## src/rtl/uart_pkg.sv

```systemverilog
// rtl/uart_pkg.sv - shared constants, state encoding and sizing helpers for the configurable UART receiver.
package uart_pkg;

  localparam int PAR_NONE = 0;
  localparam int PAR_EVEN = 1;
  localparam int PAR_ODD  = 2;

  typedef enum logic [2:0] {
    ST_IDLE,
    ST_START,
    ST_DATA,
    ST_PARITY,
    ST_STOP,
    ST_BREAK
  } rx_state_t;

  function automatic int calc_div(input int clock_rate, input int baud_rate, input int ovr);
    return clock_rate / (baud_rate * ovr);
  endfunction

  // Bits needed to hold the values 0..n-1.
  function automatic int cnt_width(input int n);
    return (n <= 2) ? 1 : $clog2(n);
  endfunction

endpackage

```

## src/rtl/uart_rx_sampler.sv

```systemverilog
// rtl/uart_rx_sampler.sv - rx synchroniser, oversampling tick divider and 3-sample mid-bit majority vote.
module uart_rx_sampler
  import uart_pkg::*;
#(
  parameter int CLOCK_RATE = 100000000,
  parameter int BAUD_RATE  = 115200,
  parameter int OVR        = 16
) (
  input  logic clk,
  input  logic rst,
  input  logic rx,
  input  logic restart,
  output logic bit_tick,
  output logic sample,
  output logic rx_sync
);

  localparam int DIV = calc_div(CLOCK_RATE, BAUD_RATE, OVR);
  localparam int DW  = cnt_width(DIV);
  localparam int PW  = cnt_width(OVR);
  localparam logic [DW-1:0] DIV_LAST = DW'(DIV - 1);
  localparam logic [PW-1:0] PH_A     = PW'(OVR / 2 - 2);
  localparam logic [PW-1:0] PH_B     = PW'(OVR / 2 - 1);
  localparam logic [PW-1:0] PH_C     = PW'(OVR / 2);

  generate
    if (DIV < 2) begin : g_div_check
      $error("uart_rx_sampler: CLOCK_RATE/(BAUD_RATE*OVR) must be at least 2");
    end
    if (OVR < 8 || OVR > 32 || (OVR & (OVR - 1)) != 0) begin : g_ovr_check
      $error("uart_rx_sampler: OVR must be a power of two in 8..32");
    end
  endgenerate

  logic          sync1;
  logic [DW-1:0] div_cnt;
  logic [PW-1:0] phase;
  logic          tick;
  logic          s_a;
  logic          s_b;

  always_ff @(posedge clk) begin
    if (rst) begin
      sync1   <= 1'b1;
      rx_sync <= 1'b1;
    end else begin
      sync1   <= rx;
      rx_sync <= sync1;
    end
  end

  assign tick = (div_cnt == DIV_LAST);

  // Restart preloads 1 to absorb the cycle spent recognising the start edge.
  always_ff @(posedge clk) begin
    if (rst) begin
      div_cnt <= '0;
      phase   <= '0;
    end else if (restart) begin
      div_cnt <= DW'(1);
      phase   <= '0;
    end else if (tick) begin
      div_cnt <= '0;
      phase   <= phase + 1'b1;
    end else begin
      div_cnt <= div_cnt + 1'b1;
    end
  end

  // phase counts completed ticks, so ticks OVR/2-1..OVR/2+1 see phase one lower.
  always_ff @(posedge clk) begin
    if (rst) begin
      s_a <= 1'b1;
      s_b <= 1'b1;
    end else if (tick) begin
      if (phase == PH_A) s_a <= rx_sync;
      if (phase == PH_B) s_b <= rx_sync;
    end
  end

  assign bit_tick = tick && (phase == PH_C);
  assign sample   = (s_a & s_b) | (s_a & rx_sync) | (s_b & rx_sync);

endmodule

```

## src/rtl/uart_rx_cfg.sv

```systemverilog
// rtl/uart_rx_cfg.sv - configurable UART receiver with valid/ready holding register.
// Optional break detection (brk output, BREAK state) when UART_RX_BREAK_DET_EN is defined.
module uart_rx_cfg
  import uart_pkg::*;
#(
  parameter int CLOCK_RATE = 100000000,
  parameter int BAUD_RATE  = 115200,
  parameter int OVR        = 16,
  parameter int DATA_BITS  = 8,
  parameter int PARITY     = 0,
  parameter int STOP_BITS  = 1
) (
  input  logic                 clk,
  input  logic                 rst,
  input  logic                 rx,
  output logic [DATA_BITS-1:0] m_data,
  output logic                 m_perr,
  output logic                 m_ferr,
  output logic                 m_valid,
  input  logic                 m_ready,
  output logic                 overrun
`ifdef UART_RX_BREAK_DET_EN
  ,
  output logic                 brk
`endif
);

  localparam logic ODD_PAR = (PARITY == PAR_ODD);

  rx_state_t            state_q, state_d;
  logic                 restart;
  logic                 bit_tick;
  logic                 sample;
  logic                 rx_sync;
  logic [3:0]           bit_cnt_q;
  logic [DATA_BITS-1:0] shreg_q;
  logic                 perr_q;
  logic                 ferr_q;
  logic                 shift_en;
  logic                 par_en;
  logic                 stop_en;
  logic                 frame_done;
  logic                 frame_ferr;
  logic                 is_break;
  logic                 deliver;

  uart_rx_sampler #(
    .CLOCK_RATE(CLOCK_RATE),
    .BAUD_RATE (BAUD_RATE),
    .OVR       (OVR)
  ) u_sampler (
    .clk     (clk),
    .rst     (rst),
    .rx      (rx),
    .restart (restart),
    .bit_tick(bit_tick),
    .sample  (sample),
    .rx_sync (rx_sync)
  );

  assign frame_ferr = ferr_q | ~sample;

`ifdef UART_RX_BREAK_DET_EN
  localparam int BIT_CLKS = calc_div(CLOCK_RATE, BAUD_RATE, OVR) * OVR;
  localparam int BW       = cnt_width(BIT_CLKS);

  logic          par_bit_q;
  logic [BW-1:0] brk_cnt_q;

  assign is_break = (shreg_q == '0) && ((PARITY == PAR_NONE) || !par_bit_q) && frame_ferr;

  always_ff @(posedge clk) begin
    if (rst) begin
      par_bit_q <= 1'b0;
      brk_cnt_q <= '0;
      brk       <= 1'b0;
    end else begin
      brk <= frame_done && is_break;
      if (par_en) par_bit_q <= sample;
      if (state_q != ST_BREAK || !rx_sync) brk_cnt_q <= '0;
      else brk_cnt_q <= brk_cnt_q + 1'b1;
    end
  end
`else
  assign is_break = 1'b0;
`endif

  assign deliver = frame_done && !is_break;

  always_comb begin
    state_d    = state_q;
    restart    = 1'b0;
    shift_en   = 1'b0;
    par_en     = 1'b0;
    stop_en    = 1'b0;
    frame_done = 1'b0;
    case (state_q)
      ST_IDLE: begin
        if (!rx_sync) begin
          restart = 1'b1;
          state_d = ST_START;
        end
      end
      ST_START: begin
        if (bit_tick) state_d = sample ? ST_IDLE : ST_DATA;
      end
      ST_DATA: begin
        if (bit_tick) begin
          shift_en = 1'b1;
          if (bit_cnt_q == 4'(DATA_BITS - 1))
            state_d = (PARITY != PAR_NONE) ? ST_PARITY : ST_STOP;
        end
      end
      ST_PARITY: begin
        if (bit_tick) begin
          par_en  = 1'b1;
          state_d = ST_STOP;
        end
      end
      ST_STOP: begin
        if (bit_tick) begin
          stop_en = 1'b1;
          if (bit_cnt_q == 4'(STOP_BITS - 1)) begin
            frame_done = 1'b1;
            state_d    = is_break ? ST_BREAK : ST_IDLE;
          end
        end
      end
`ifdef UART_RX_BREAK_DET_EN
      ST_BREAK: begin
        if (rx_sync && brk_cnt_q == BW'(BIT_CLKS - 1)) state_d = ST_IDLE;
      end
`endif
      default: state_d = ST_IDLE;
    endcase
  end

  always_ff @(posedge clk) begin
    if (rst) state_q <= ST_IDLE;
    else     state_q <= state_d;
  end

  // Bit counter restarts on every state change so each field counts from 0.
  always_ff @(posedge clk) begin
    if (rst) begin
      bit_cnt_q <= '0;
      shreg_q   <= '0;
      perr_q    <= 1'b0;
      ferr_q    <= 1'b0;
    end else begin
      if (state_d != state_q) bit_cnt_q <= '0;
      else if (bit_tick)      bit_cnt_q <= bit_cnt_q + 1'b1;
      if (restart) begin
        perr_q <= 1'b0;
        ferr_q <= 1'b0;
      end
      if (shift_en) shreg_q <= {sample, shreg_q[DATA_BITS-1:1]};
      if (par_en)   perr_q  <= (^shreg_q) ^ sample ^ ODD_PAR;
      if (stop_en)  ferr_q  <= frame_ferr;
    end
  end

  always_ff @(posedge clk) begin
    if (rst) begin
      m_data  <= '0;
      m_perr  <= 1'b0;
      m_ferr  <= 1'b0;
      m_valid <= 1'b0;
      overrun <= 1'b0;
    end else begin
      overrun <= deliver && m_valid && !m_ready;
      if (deliver && (!m_valid || m_ready)) begin
        m_data  <= shreg_q;
        m_perr  <= perr_q;
        m_ferr  <= frame_ferr;
        m_valid <= 1'b1;
      end else if (m_valid && m_ready) begin
        m_valid <= 1'b0;
      end
    end
  end

endmodule

```

## config.mk

```make
export PLATFORM = ihp-sg13g2
export DESIGN_NAME = uart_rx_cfg
export DESIGN_NICKNAME = d
export VERILOG_FILES = /design/src/rtl/uart_pkg.sv /design/src/rtl/uart_rx_sampler.sv /design/src/rtl/uart_rx_cfg.sv
export SDC_FILE = /design/constraint.sdc
export NUM_CORES = 1
export LEC_CHECK = 0
export ABC_CLOCK_PERIOD_IN_PS = 1900
export BUFFER_PORTS_ARGS = -buffer_cell sg13g2_buf_2
export CORE_ASPECT_RATIO = 1.5
export CORE_MARGIN = 22
export CORE_UTILIZATION = 59
export CTS_CLUSTER_SIZE = 5
export DETAILED_ROUTE_END_ITERATION = 8
export PLACE_DENSITY = 0.85
export SKIP_LAST_GASP = 1
export SLEW_MARGIN = 20
export SYNTH_ARGS = -nofsm -noshare
export SYNTH_HDL_FRONTEND = slang
export SYNTH_SLANG_ARGS = --single-unit
```

## constraint.sdc

```tcl
create_clock -name clk -period 1.9 [get_ports clk]
set_clock_uncertainty 0.15 [all_clocks]
set_input_delay 0.19 -clock clk [delete_from_list [all_inputs] [get_ports clk]]
set_output_delay 0.19 -clock clk [all_outputs]
set_load 0.01 [all_outputs]
```

==> impl_metrics.yaml, run 1 <==
die:
  num_io_pins: 16
  start_util_pct: 59.69
  core_region_area_um2: 6463
  dieArea_um2: 15740
  die_x_um: 110.0
  rows: 26
  taps: 0
  die_y_um: 143.0
finish:
  final-seq-area_um2: 2107
  antenna_cells: 0
  syn_to_final_growth_pct: 17.31
  final_nets: 311
  n_fill_cell: 319
  multi_input_area_um2: 1647
  drive_gt1_share_pct: 8.387
logic_synthesis:
  ys_seq_elements: 43
  synth_comb_area_leader: "simple AND/OR/NAND/NOR gates"
  synthTopCellsByArea: "dfrbpq_1 55%, nand2_1 6.6%, a21oi_1 6.6%"
  synthSimpleGateAreaFrac_pct: 25.35
  synth.area.mux_share_pct: 0.9407
  yosys.area.top_type_share_pct: 54.61
  yosys.area.top_type: "dfrbpq_1"
  syn_inst: 231
  ys_types: 28
  ys_warn_count: 1
  yosysSeqAreaShare_pct: 54.61
  synth_compound_area_share_pct: 9.642
  postSynthAreaPerCell_um2: 16.70
  syn-cell-area_um2: 3857
  synthXorXnorAreaFrac_pct: 6.773
job:
  drv_cap: 0
sta:
  rsz0062_at_grt: "no"
  min_period_ns: 1.593
  worst_pin_slew_ns: 0.3748
  timing.final.ws_setup_ns: 0.3065
  fin_setup_tns_ns: 0
  drv_slew: 0
  max_slew_margin_pct: 85.05
  period_share_pct: 83.87
  hold_violations: 0
  drv_fanout: 0
  fmax_mhz: 627.6
  setup_viol: 0
placement:
  dp_slack_ns: 0.3155
  finalWeightedCongestion: 0.5033
  portBuffers: 15
  dpl.hpwl_mm: 4.473
setup_path:
  crit_start: "u_sampler.div_cnt[0]"
  cp-end-kind: "register"
  cp-start-kind: "register"
  r2r_start: "u_sampler.div_cnt[0]"
  worstRegToRegCells: 7
  r2r_slack_ns: 0.31
  crit_end: "bit_cnt_q[0]"
  arrival_ns: 1.55
  path_class: "reg2reg"
  r2r-end: "bit_cnt_q[0]"
  path_max_fanout: 8
  cp_data_required_time_ns: 1.86
routing:
  ant_nets: 0
  wl_per_cell_um: 18.40
  via_count: 1664
  vias_per_cell: 5.368
  drc: 0
  first_iter_violations: 118
  drt_first_pass_iters: 4
  routed_wl_mm: 5.704
grt:
  grt_pass1_vias: 1693
  antenna_found_initial: 0
  grt_start_max_net_pins: 9
  overflow: 0
  grt_pass1_wl_mm: 9.698
  grt.total_usage_pct: 5.545
min_path:
  holdCritPathClass: "in2reg"
cts:
  cts_tree: "done"
  numCtsBuffers: 9
  clkLatencyLatePin_ns: 0.22
  htreeDepth: 3
  postCtsSetupBuffers: 0
  clockRootBuffer: "buf_4"
  cts.repair.resized: 0
  clock_sinks: 43
  clk_pin_slew_ns: 0.05
  cts_max_path_buffers: 2
pwr:
  p_leak_nw: 137.2
  vdd_drop_max_mv: 2.856
  power_density_nw_per_um2: 363.6
outcome:
  status: "completed"
## cell usage in the layout (no fill, tap or decap), types with 4 or more instances in the layout
cell	synthesis	final
nand2_1	35	35
nor4_1	4	4
xnor2_1	10	10
nor2b_1	4	4
nor2_1	21	21
inv_1	4	9
buf_2	1	16
buf_1	7	14
and2_1	5	5
buf_4	1	9
xor2_1	8	8
nand2b_1	12	12
tiehi	1	43
nand3_1	7	7
nor3_1	11	11
a21oi_1	28	28
o21ai_1	9	9
dfrbpq_1	43	43
or2_1	7	7
## final cells by class
| class | instances | share of cell area [%] |
|---|---|---|
| inverters | 4 | 0.4812 |
| tie cells | 43 | 6.897 |
| clock inverters | 5 | 0.6014 |
| multi-input cells | 174 | 36.41 |
| clock buffers | 9 | 2.887 |
| flip-flops and latches | 43 | 46.55 |
| repair buffers | 32 | 6.175 |
## power breakdown
part / switching, mW / internal (mW)
registers: 0.00707 / 1.22
clock network: 0.196 / 0.182
logic: 0.0266 / 0.0139
## flip-flops by register name, summed over array words and instances (netlist names)
| signal | count |
|---|---|
| u_sampler.sync1 | 1 |
| m_perr | 1 |
| state_q | 3 |
| u_sampler.div_cnt | 6 |
| u_sampler.rx_sync | 1 |
| m_valid | 1 |
| shreg_q | 8 |
| perr_q | 1 |
| u_sampler.s_a | 1 |
| u_sampler.s_b | 1 |
| ferr_q | 1 |
| u_sampler.phase | 4 |
| overrun | 1 |
| m_ferr | 1 |
| bit_cnt_q | 4 |
| m_data | 8 |
## Yosys cell counts
master / count
nor3_1: 11
o21ai_1: 9
nand3_1: 7
nor2b_1: 4
or4_1: 1
nand3b_1: 2
a21oi_1: 28
or2_1: 7
or3_1: 2
dfrbpq_1: 43
and3_1: 1
buf_4: 1
and2_1: 5
xor2_1: 8
nor2_1: 21
buf_1: 7
nand2_1: 35
a22oi_1: 1
nor4_2: 1
nand4_1: 1
inv_1: 4
xnor2_1: 10
buf_2: 1
tiehi: 1
a21o_1: 2
nor4_1: 4
mux2_1: 2
nand2b_1: 12
## layer usage
layer | track usage (%) | vias up | wire [um]
Metal2 | 16.68 | 706 | 3387
Metal4 | 0 | 0 | 189
Metal5 | 0 | - | 0
Metal1 | - | 923 | -
Metal3 | 7.002 | 35 | 2127
## cell families after synthesis
| kind of cell | Yosys count |
|---|---|
| compound gates | 40 |
| xor+xnor | 18 |
| buf+inv | 13 |
| flops | 43 |
| mux | 2 |
| other cells | 1 |
| simple gates | 114 |
## worst min-delay path by stage
stage	startpoint	slack, ns	end	cells after the start
finish	m_ready	0.06	overrun	3
global route	m_ready	0.05	overrun	3
CTS	m_ready	0.05	overrun	3
detailed placement	state_q[2]	0.11	state_q[0]	1
global placement	state_q[2]	0.11	state_q[0]	1
floorplan	ferr_q	0.11	ferr_q	2
## worst max-delay path: stages, from the launching register on
cell	delay, ns
dfrbpq_1	0.23
nand3_1	0.16
nand3b_1	0.17
buf_1	0.14
buf_1	0.15
nor2_1	0.22
xnor2_1	0.14
and2_1	0.11
## metrics by stage
stage               utilization (%)  total power [mW]  hold slack [ns]  area [um^2]  std cells
finish                        70.02             1.645          0.06019         4525        310
global route                  70.02             1.694          0.04725         4525        310
CTS                           70.02             1.654          0.05203         4525        310
detailed placement            67.07             1.279           0.1089         4335        294
global placement              67.07             1.279           0.1105         4335        294
floorplan                         -             1.268           0.1124         4162        273
## repair_timing
action | in CTS | in global routing
hold endpoints to repair | 2 | 0
endpoints found under the setup margin | 0 | 0
hold buffers | 2 | 0
(Power assumes the default switching activity.)
==> run 2, diff against run 1 <==
--- a/config.mk
+++ b/config.mk
@@ -5,14 +5,14 @@
 export SDC_FILE = /design/constraint.sdc
 export NUM_CORES = 1
 export LEC_CHECK = 0
-export ABC_CLOCK_PERIOD_IN_PS = 1900
+export ABC_CLOCK_PERIOD_IN_PS = 1300
 export BUFFER_PORTS_ARGS = -buffer_cell sg13g2_buf_2
 export CORE_ASPECT_RATIO = 1.5
 export CORE_MARGIN = 22
-export CORE_UTILIZATION = 59
+export CORE_UTILIZATION = 53
 export CTS_CLUSTER_SIZE = 5
 export DETAILED_ROUTE_END_ITERATION = 8
-export PLACE_DENSITY = 0.85
+export PLACE_DENSITY = 0.81
 export SKIP_LAST_GASP = 1
 export SLEW_MARGIN = 20
 export SYNTH_ARGS = -nofsm -noshare
==> constraint.sdc (replaced) <==
create_clock -name clk -period 1.3 [get_ports clk]
set_clock_uncertainty 0.15 [all_clocks]
set_input_delay 0.13 -clock clk [delete_from_list [all_inputs] [get_ports clk]]
set_output_delay 0.13 -clock clk [all_outputs]
set_load 0.01 [all_outputs]
==> run 2 against run 1 <==
- the run now ends with negative setup slack unresolved
- cell area rose by 11%
- die area up 7.2%
- non-clock buffer count increased by 28
- sequential power grew 46%
- maximum frequency up 19%
- clock-buffer cell count stayed put
- utilization increased by 1.2 points
- sequential share of layout area shrank 4.6 points
- register-to-register slack worse by 0.35 ns
- power is 47% higher
- hold slack lost 0.058 ns
==> impl_metrics.yaml, run 2 (synthesized netlist as in run 1, its figures left out) <==
outcome:
  status: "complete, but fails checks"
  violations: "negative setup slack"
pwr:
  power_density_nw_per_um2: 481.9
  vdd_drop_max_mv: 2.308
  power_mw: 2.420
  p_leak_nw: 159.1
finish:
  multi_input_area_um2: 1773
  n_fill_cell: 304
  final-seq-area_um2: 2108
  syn_to_final_growth_pct: 30.20
  antenna_cells: 0
  drive_gt1_share_pct: 17.75
  final_cell_mix: "43 x tiehi, 42 x dfrbpq_1, 33 x buf_1"
  final_common_cell: "tiehi"
  top_regs: "m_data x8, shreg_q x8, u_sampler.div_cnt x6"
  instances_no_fill: 338
  final_nets: 339
cts:
  clockRootBuffer: "buf_4"
  clkLatencyLatePin_ns: 0.23
  clock_sinks: 43
  cts_tree: "done"
  cts_max_path_buffers: 2
  clk_pin_slew_ns: 0.05
  htreeDepth: 3
  numCtsBuffers: 9
die:
  die_x_um: 113.7
  num_io_pins: 16
  die_y_um: 148.5
  dieArea_um2: 16880
  start_util_pct: 54.68
  taps: 0
  core_region_area_um2: 7054
  rows: 27
placement:
  place_inst: 317
  finalWeightedCongestion: 0.4705
  dpl.hpwl_mm: 4.860
  portBuffers: 15
min_path:
  holdCritPathClass: "in2reg"
  min_path_cells: 3
  hold_end: "overrun"
  min_from: "m_ready"
setup_path:
  critical-path-max-stage-delay_ns: 0.19
  arrival_ns: 1.29
  crit_top_cell: "nor2b_1"
  cp_num_buf_inv: 2
  path_max_fanout: 8
  cp-end-kind: "register"
  slowest_stage: "dfrbpq_1"
  path_delay_family: "simple AND/OR/NAND/NOR gates"
  r2r-end: "m_valid"
  cp-start-kind: "register"
  r2r_start: "u_sampler.div_cnt[5]"
  crit_chain: "nor2b_1, nand3b_1, buf_1, buf_8, or2_1, o21ai_1, nor2b_1"
  cp_data_required_time_ns: 1.25
  path_class: "reg2reg"
  r2r_slack_ns: -0.04
  worstRegToRegCells: 7
routing:
  drt_first_pass_iters: 4
  metal2_length_mm: 4.085
  wl_per_cell_um: 19.89
  route.metal3.wl_mm: 2.352
  highest_layer: "Metal4"
  drc: 0
  vias_per_cell: 5.521
  wl_metal4_um: 286
  routed_wl_mm: 6.724
  via_count: 1866
  ant_nets: 0
  first_iter_violations: 134
sta:
  fmax_mhz: 746.3
  max_slew_margin_pct: 92.78
  drv_slew: 0
  timing.final.ws_setup_ns: -0.03992
  hold_ws_ns: 0.002453
  worst_pin_slew_ns: 0.1811
  min_period_ns: 1.340
  period_share_pct: 103.1
  rsz0062_at_grt: "yes"
  setup_viol: 6
  hold_violations: 0
  drv_fanout: 0
job:
  drv_cap: 0
grt:
  grt_start_max_net_pins: 9
  grt_pass1_wl_mm: 9.972
  antenna_found_initial: 0
  grt_pass1_vias: 1728
  grt.total_usage_pct: 5.404
  overflow: 0
## run 2: changes by cell type in the layout (fill, tap and decap cells not counted), sizes merged
| cell | before | now |
|---|---|---|
| buf | 39 | 67 |
## run 2: worst reg2reg max path: stages (launching register included)
cell and delay (ns):
dfrbpq_1 0.19, nor2b_1 0.12, nand3b_1 0.16, buf_1 0.13, buf_8 0.09, or2_1 0.14
o21ai_1 0.10, nor2b_1 0.12
## run 2: through the flow
stage	cell area, um^2	TNS (ns)	util, %	worst slack (ns)
after global routing	5022	-1.692	71.19	-0.1040
after CTS	4734	-0.02227	67.10	-0.02227
after floorplan	4162	0	-	0.005357
after detailed placement	4512	-0.1890	63.97	-0.04433
final	5022	-0.1636	71.19	-0.03992
after global placement	4512	0	63.97	0.003996
## run 2: layer usage
layer / vias up / track usage, %
Metal1: 979 / -
Metal2: 829 / 15.89
Metal3: 58 / 6.859
Metal4: 0 / 0
Metal5: - / 0
## run 2: worst max-delay path by stage
stage / end / from / cells past startpoint / slack, ns
floorplan: shreg_q[0] / u_sampler.div_cnt[0] / 6 / 0.005
global placement: bit_cnt_q[0] / u_sampler.div_cnt[4] / 6 / 0.004
detailed placement: m_valid / u_sampler.div_cnt[4] / 6 / -0.04
CTS: m_valid / u_sampler.div_cnt[5] / 6 / -0.02
global route: m_valid / u_sampler.div_cnt[5] / 7 / -0.10
finish: m_valid / u_sampler.div_cnt[5] / 7 / -0.04
## run 2: area by class of cell
class,count,share of cell area (%)
Sequential cell,43,41.98
Multi-Input combinational cell,174,35.30
Tie cell,43,6.214
Clock inverter,5,0.5419
Timing Repair Buffer,60,12.93
Inverter,4,0.4335
Clock buffer,9,2.601
## run 2: timing repair
item | in CTS | in global routing
endpoints found under the hold margin | 2 | 0
hold buffers | 2 | 0
setup buffers | 1 | 4
setup endpoints to repair | 19 | 33
gates resized for setup | 3 | 38
pin swaps | 1 | 10
cloned | 0 | 0
## run 2: power breakdown
part           internal [mW]  switching [mW]
combinational         0.0240          0.0493
sequential              1.78         0.00502
clock                  0.266           0.293
==> run 3, diff against run 2 <==
--- a/config.mk
+++ b/config.mk
@@ -12,7 +12,7 @@
 export CORE_UTILIZATION = 53
 export CTS_CLUSTER_SIZE = 5
 export DETAILED_ROUTE_END_ITERATION = 8
-export PLACE_DENSITY = 0.81
+export PLACE_DENSITY = 0.83
 export SKIP_LAST_GASP = 1
 export SLEW_MARGIN = 20
 export SYNTH_ARGS = -nofsm -noshare
==> run 3 against run 2 <==
- the run still ends with negative setup slack unresolved
- clock power increased by 1%
- cell area is 0.54% lower
- hold slack improved by 0.14 ns
- sequential share of layout area rose by 0.27 points
- sequential power barely moved
- cell count rose by 0.59%
- clock-buffer cell count is the same
- critical path depth increased by 2
- critical path type is now in2reg
- critical endpoint is now m_data[0]
==> impl_metrics.yaml, run 3 (synthesized netlist as in run 1, its figures left out) <==
cts:
  numCtsBuffers: 9
  clockRootBuffer: "buf_4"
  clock_sinks: 43
  clkLatencyLatePin_ns: 0.23
  htreeDepth: 3
  cts_tree: "done"
  cts_max_path_buffers: 2
  clk_pin_slew_ns: 0.04
pwr:
  internal_power_mw: 2.074
  p_leak_nw: 157.9
  power_density_nw_per_um2: 485.8
  seqPwrFrac_pct: 73.7
  clkPwrFrac_pct: 23.2
  p_sw_share_pct: 14.50
  p_switching_uw: 351.8
  power_mw: 2.426
  vdd_drop_max_mv: 5.103
  combinationalPowerShare_pct: 3.1
finish:
  final_cell_mix: "43 x tiehi, 41 x dfrbpq_1, 31 x buf_1"
  top_regs: "m_data x8, shreg_q x8, u_sampler.div_cnt x6"
  multi_input_area_um2: 1753
  antenna_cells: 0
  drive_gt1_share_pct: 17.35
  final-seq-area_um2: 2110
  final_common_cell: "tiehi"
  n_fill_cell: 316
  final_nets: 341
  syn_to_final_growth_pct: 29.49
routing:
  vias_per_cell: 5.406
  routed_wl_mm: 6.738
  first_iter_violations: 113
  wl_per_cell_um: 19.82
  highest_layer: "Metal4"
  wl_metal4_um: 384
  via_count: 1838
  drt_first_pass_iters: 4
  ant_nets: 0
  route.metal3.wl_mm: 2.405
  drc: 0
  metal2_length_mm: 3.947
grt:
  grt.total_usage_pct: 5.404
  antenna_found_initial: 0
  overflow: 0
  grt_pass1_vias: 1710
  grt_pass1_wl_mm: 10.00
  grt_start_max_net_pins: 9
setup_path:
  path_class: "in2reg"
  path_max_fanout: 8
  arrival_ns: 1.27
  cp_data_required_time_ns: 1.24
  crit_start: "m_ready"
  cp-end-kind: "register"
  cp-start-kind: "input port"
  r2r_slack_ns: -0.01
  r2r_start: "bit_cnt_q[2]"
  worstRegToRegCells: 7
  r2r-end: "m_data[0]"
sta:
  worst_pin_slew_ns: 0.1842
  period_share_pct: 102.5
  drv_slew: 0
  fin_setup_tns_ns: -0.1397
  drv_fanout: 0
  rsz0062_at_grt: "yes"
  hold_violations: 0
  setup_viol: 7
  min_period_ns: 1.332
  max_slew_margin_pct: 92.65
  timing.final.ws_setup_ns: -0.03203
  fmax_mhz: 750.7
  hold_ws_ns: 0.1395
placement:
  portBuffers: 15
  dpl.hpwl_mm: 4.910
  finalWeightedCongestion: 0.4792
  dp_slack_ns: -0.05371
min_path:
  hold_end: "u_sampler.rx_sync"
  min_path_cells: 1
  min_from: "u_sampler.sync1"
  holdCritPathClass: "reg2reg"
die:
  num_io_pins: 16
  rows: 27
  die_y_um: 148.5
  taps: 0
  core_region_area_um2: 7054
  dieArea_um2: 16880
  start_util_pct: 54.68
  die_x_um: 113.7
outcome:
  violations: "negative setup slack"
  status: "complete, but fails checks"
job:
  drv_cap: 0
-- run 3: cell count changes in the layout (fill, tap and decap cells not counted), sizes merged --
cell         previous run  this run
buf                    67        68
dlygate4sd3             2         3
-- run 3: through the flow --
step	utilization, %	cell area [um^2]	cells
finish	70.81	4995	340
detailed placement	64.69	4563	319
CTS	67.93	4792	337
global placement	64.69	4563	319
floorplan	-	4162	273
global route	70.81	4995	340
-- run 3: power by group through the flow --
| stage | Clock [mW] | Combinational [mW] | Sequential, mW |
|---|---|---|---|
| CTS | 0.581 | 0.0698 | 1.79 |
| finish | 0.564 | 0.0742 | 1.79 |
| floorplan | 0 | 0.0417 | 1.81 |
| global placement | 0 | 0.0639 | 1.81 |
| detailed placement | 0 | 0.0641 | 1.81 |
| global route | 0.630 | 0.0828 | 1.79 |
-- run 3: layer usage --
layer   vias up  track usage [%]
Metal4        0           0.1724
Metal1      983                -
Metal3       55            6.662
Metal2      800            15.98
Metal5        -                0
-- run 3: cell type report --
class / count / area share, %
inverter: 4 / 0.4359
timing repair buffer: 62 / 12.82
sequential: 43 / 42.24
multi-input combinational: 174 / 35.09
clock inverter: 5 / 0.5449
clock buffer: 9 / 2.615
tie: 43 / 6.248
-- run 3: worst max path at each step --
stage	end	slack, ns
CTS	m_data[7]	0.008
global route	m_data[0]	-0.07
detailed placement	m_data[7]	-0.05
global placement	m_data[7]	-0.02
floorplan	shreg_q[0]	0.005
finish	m_data[0]	-0.03
-- run 3: worst max-delay path, stage by stage --
cell,delay [ns]
dlygate4sd3_1,0.35
buf_2,0.07
nand2b_1,0.10
nand4_1,0.15
nor3_2,0.15
buf_8,0.11
buf_8,0.08
nand2_1,0.06
a21oi_1,0.08
-- run 3: what timing repair did --
| item | CTS | global route |
|---|---|---|
| pin swaps | 1 | 9 |
| endpoints found under the setup margin | 11 | 28 |
| gates resized for setup | 3 | 31 |
| hold endpoints to repair | 4 | 0 |
| hold buffers | 3 | 0 |
| setup buffers | 1 | 3 |
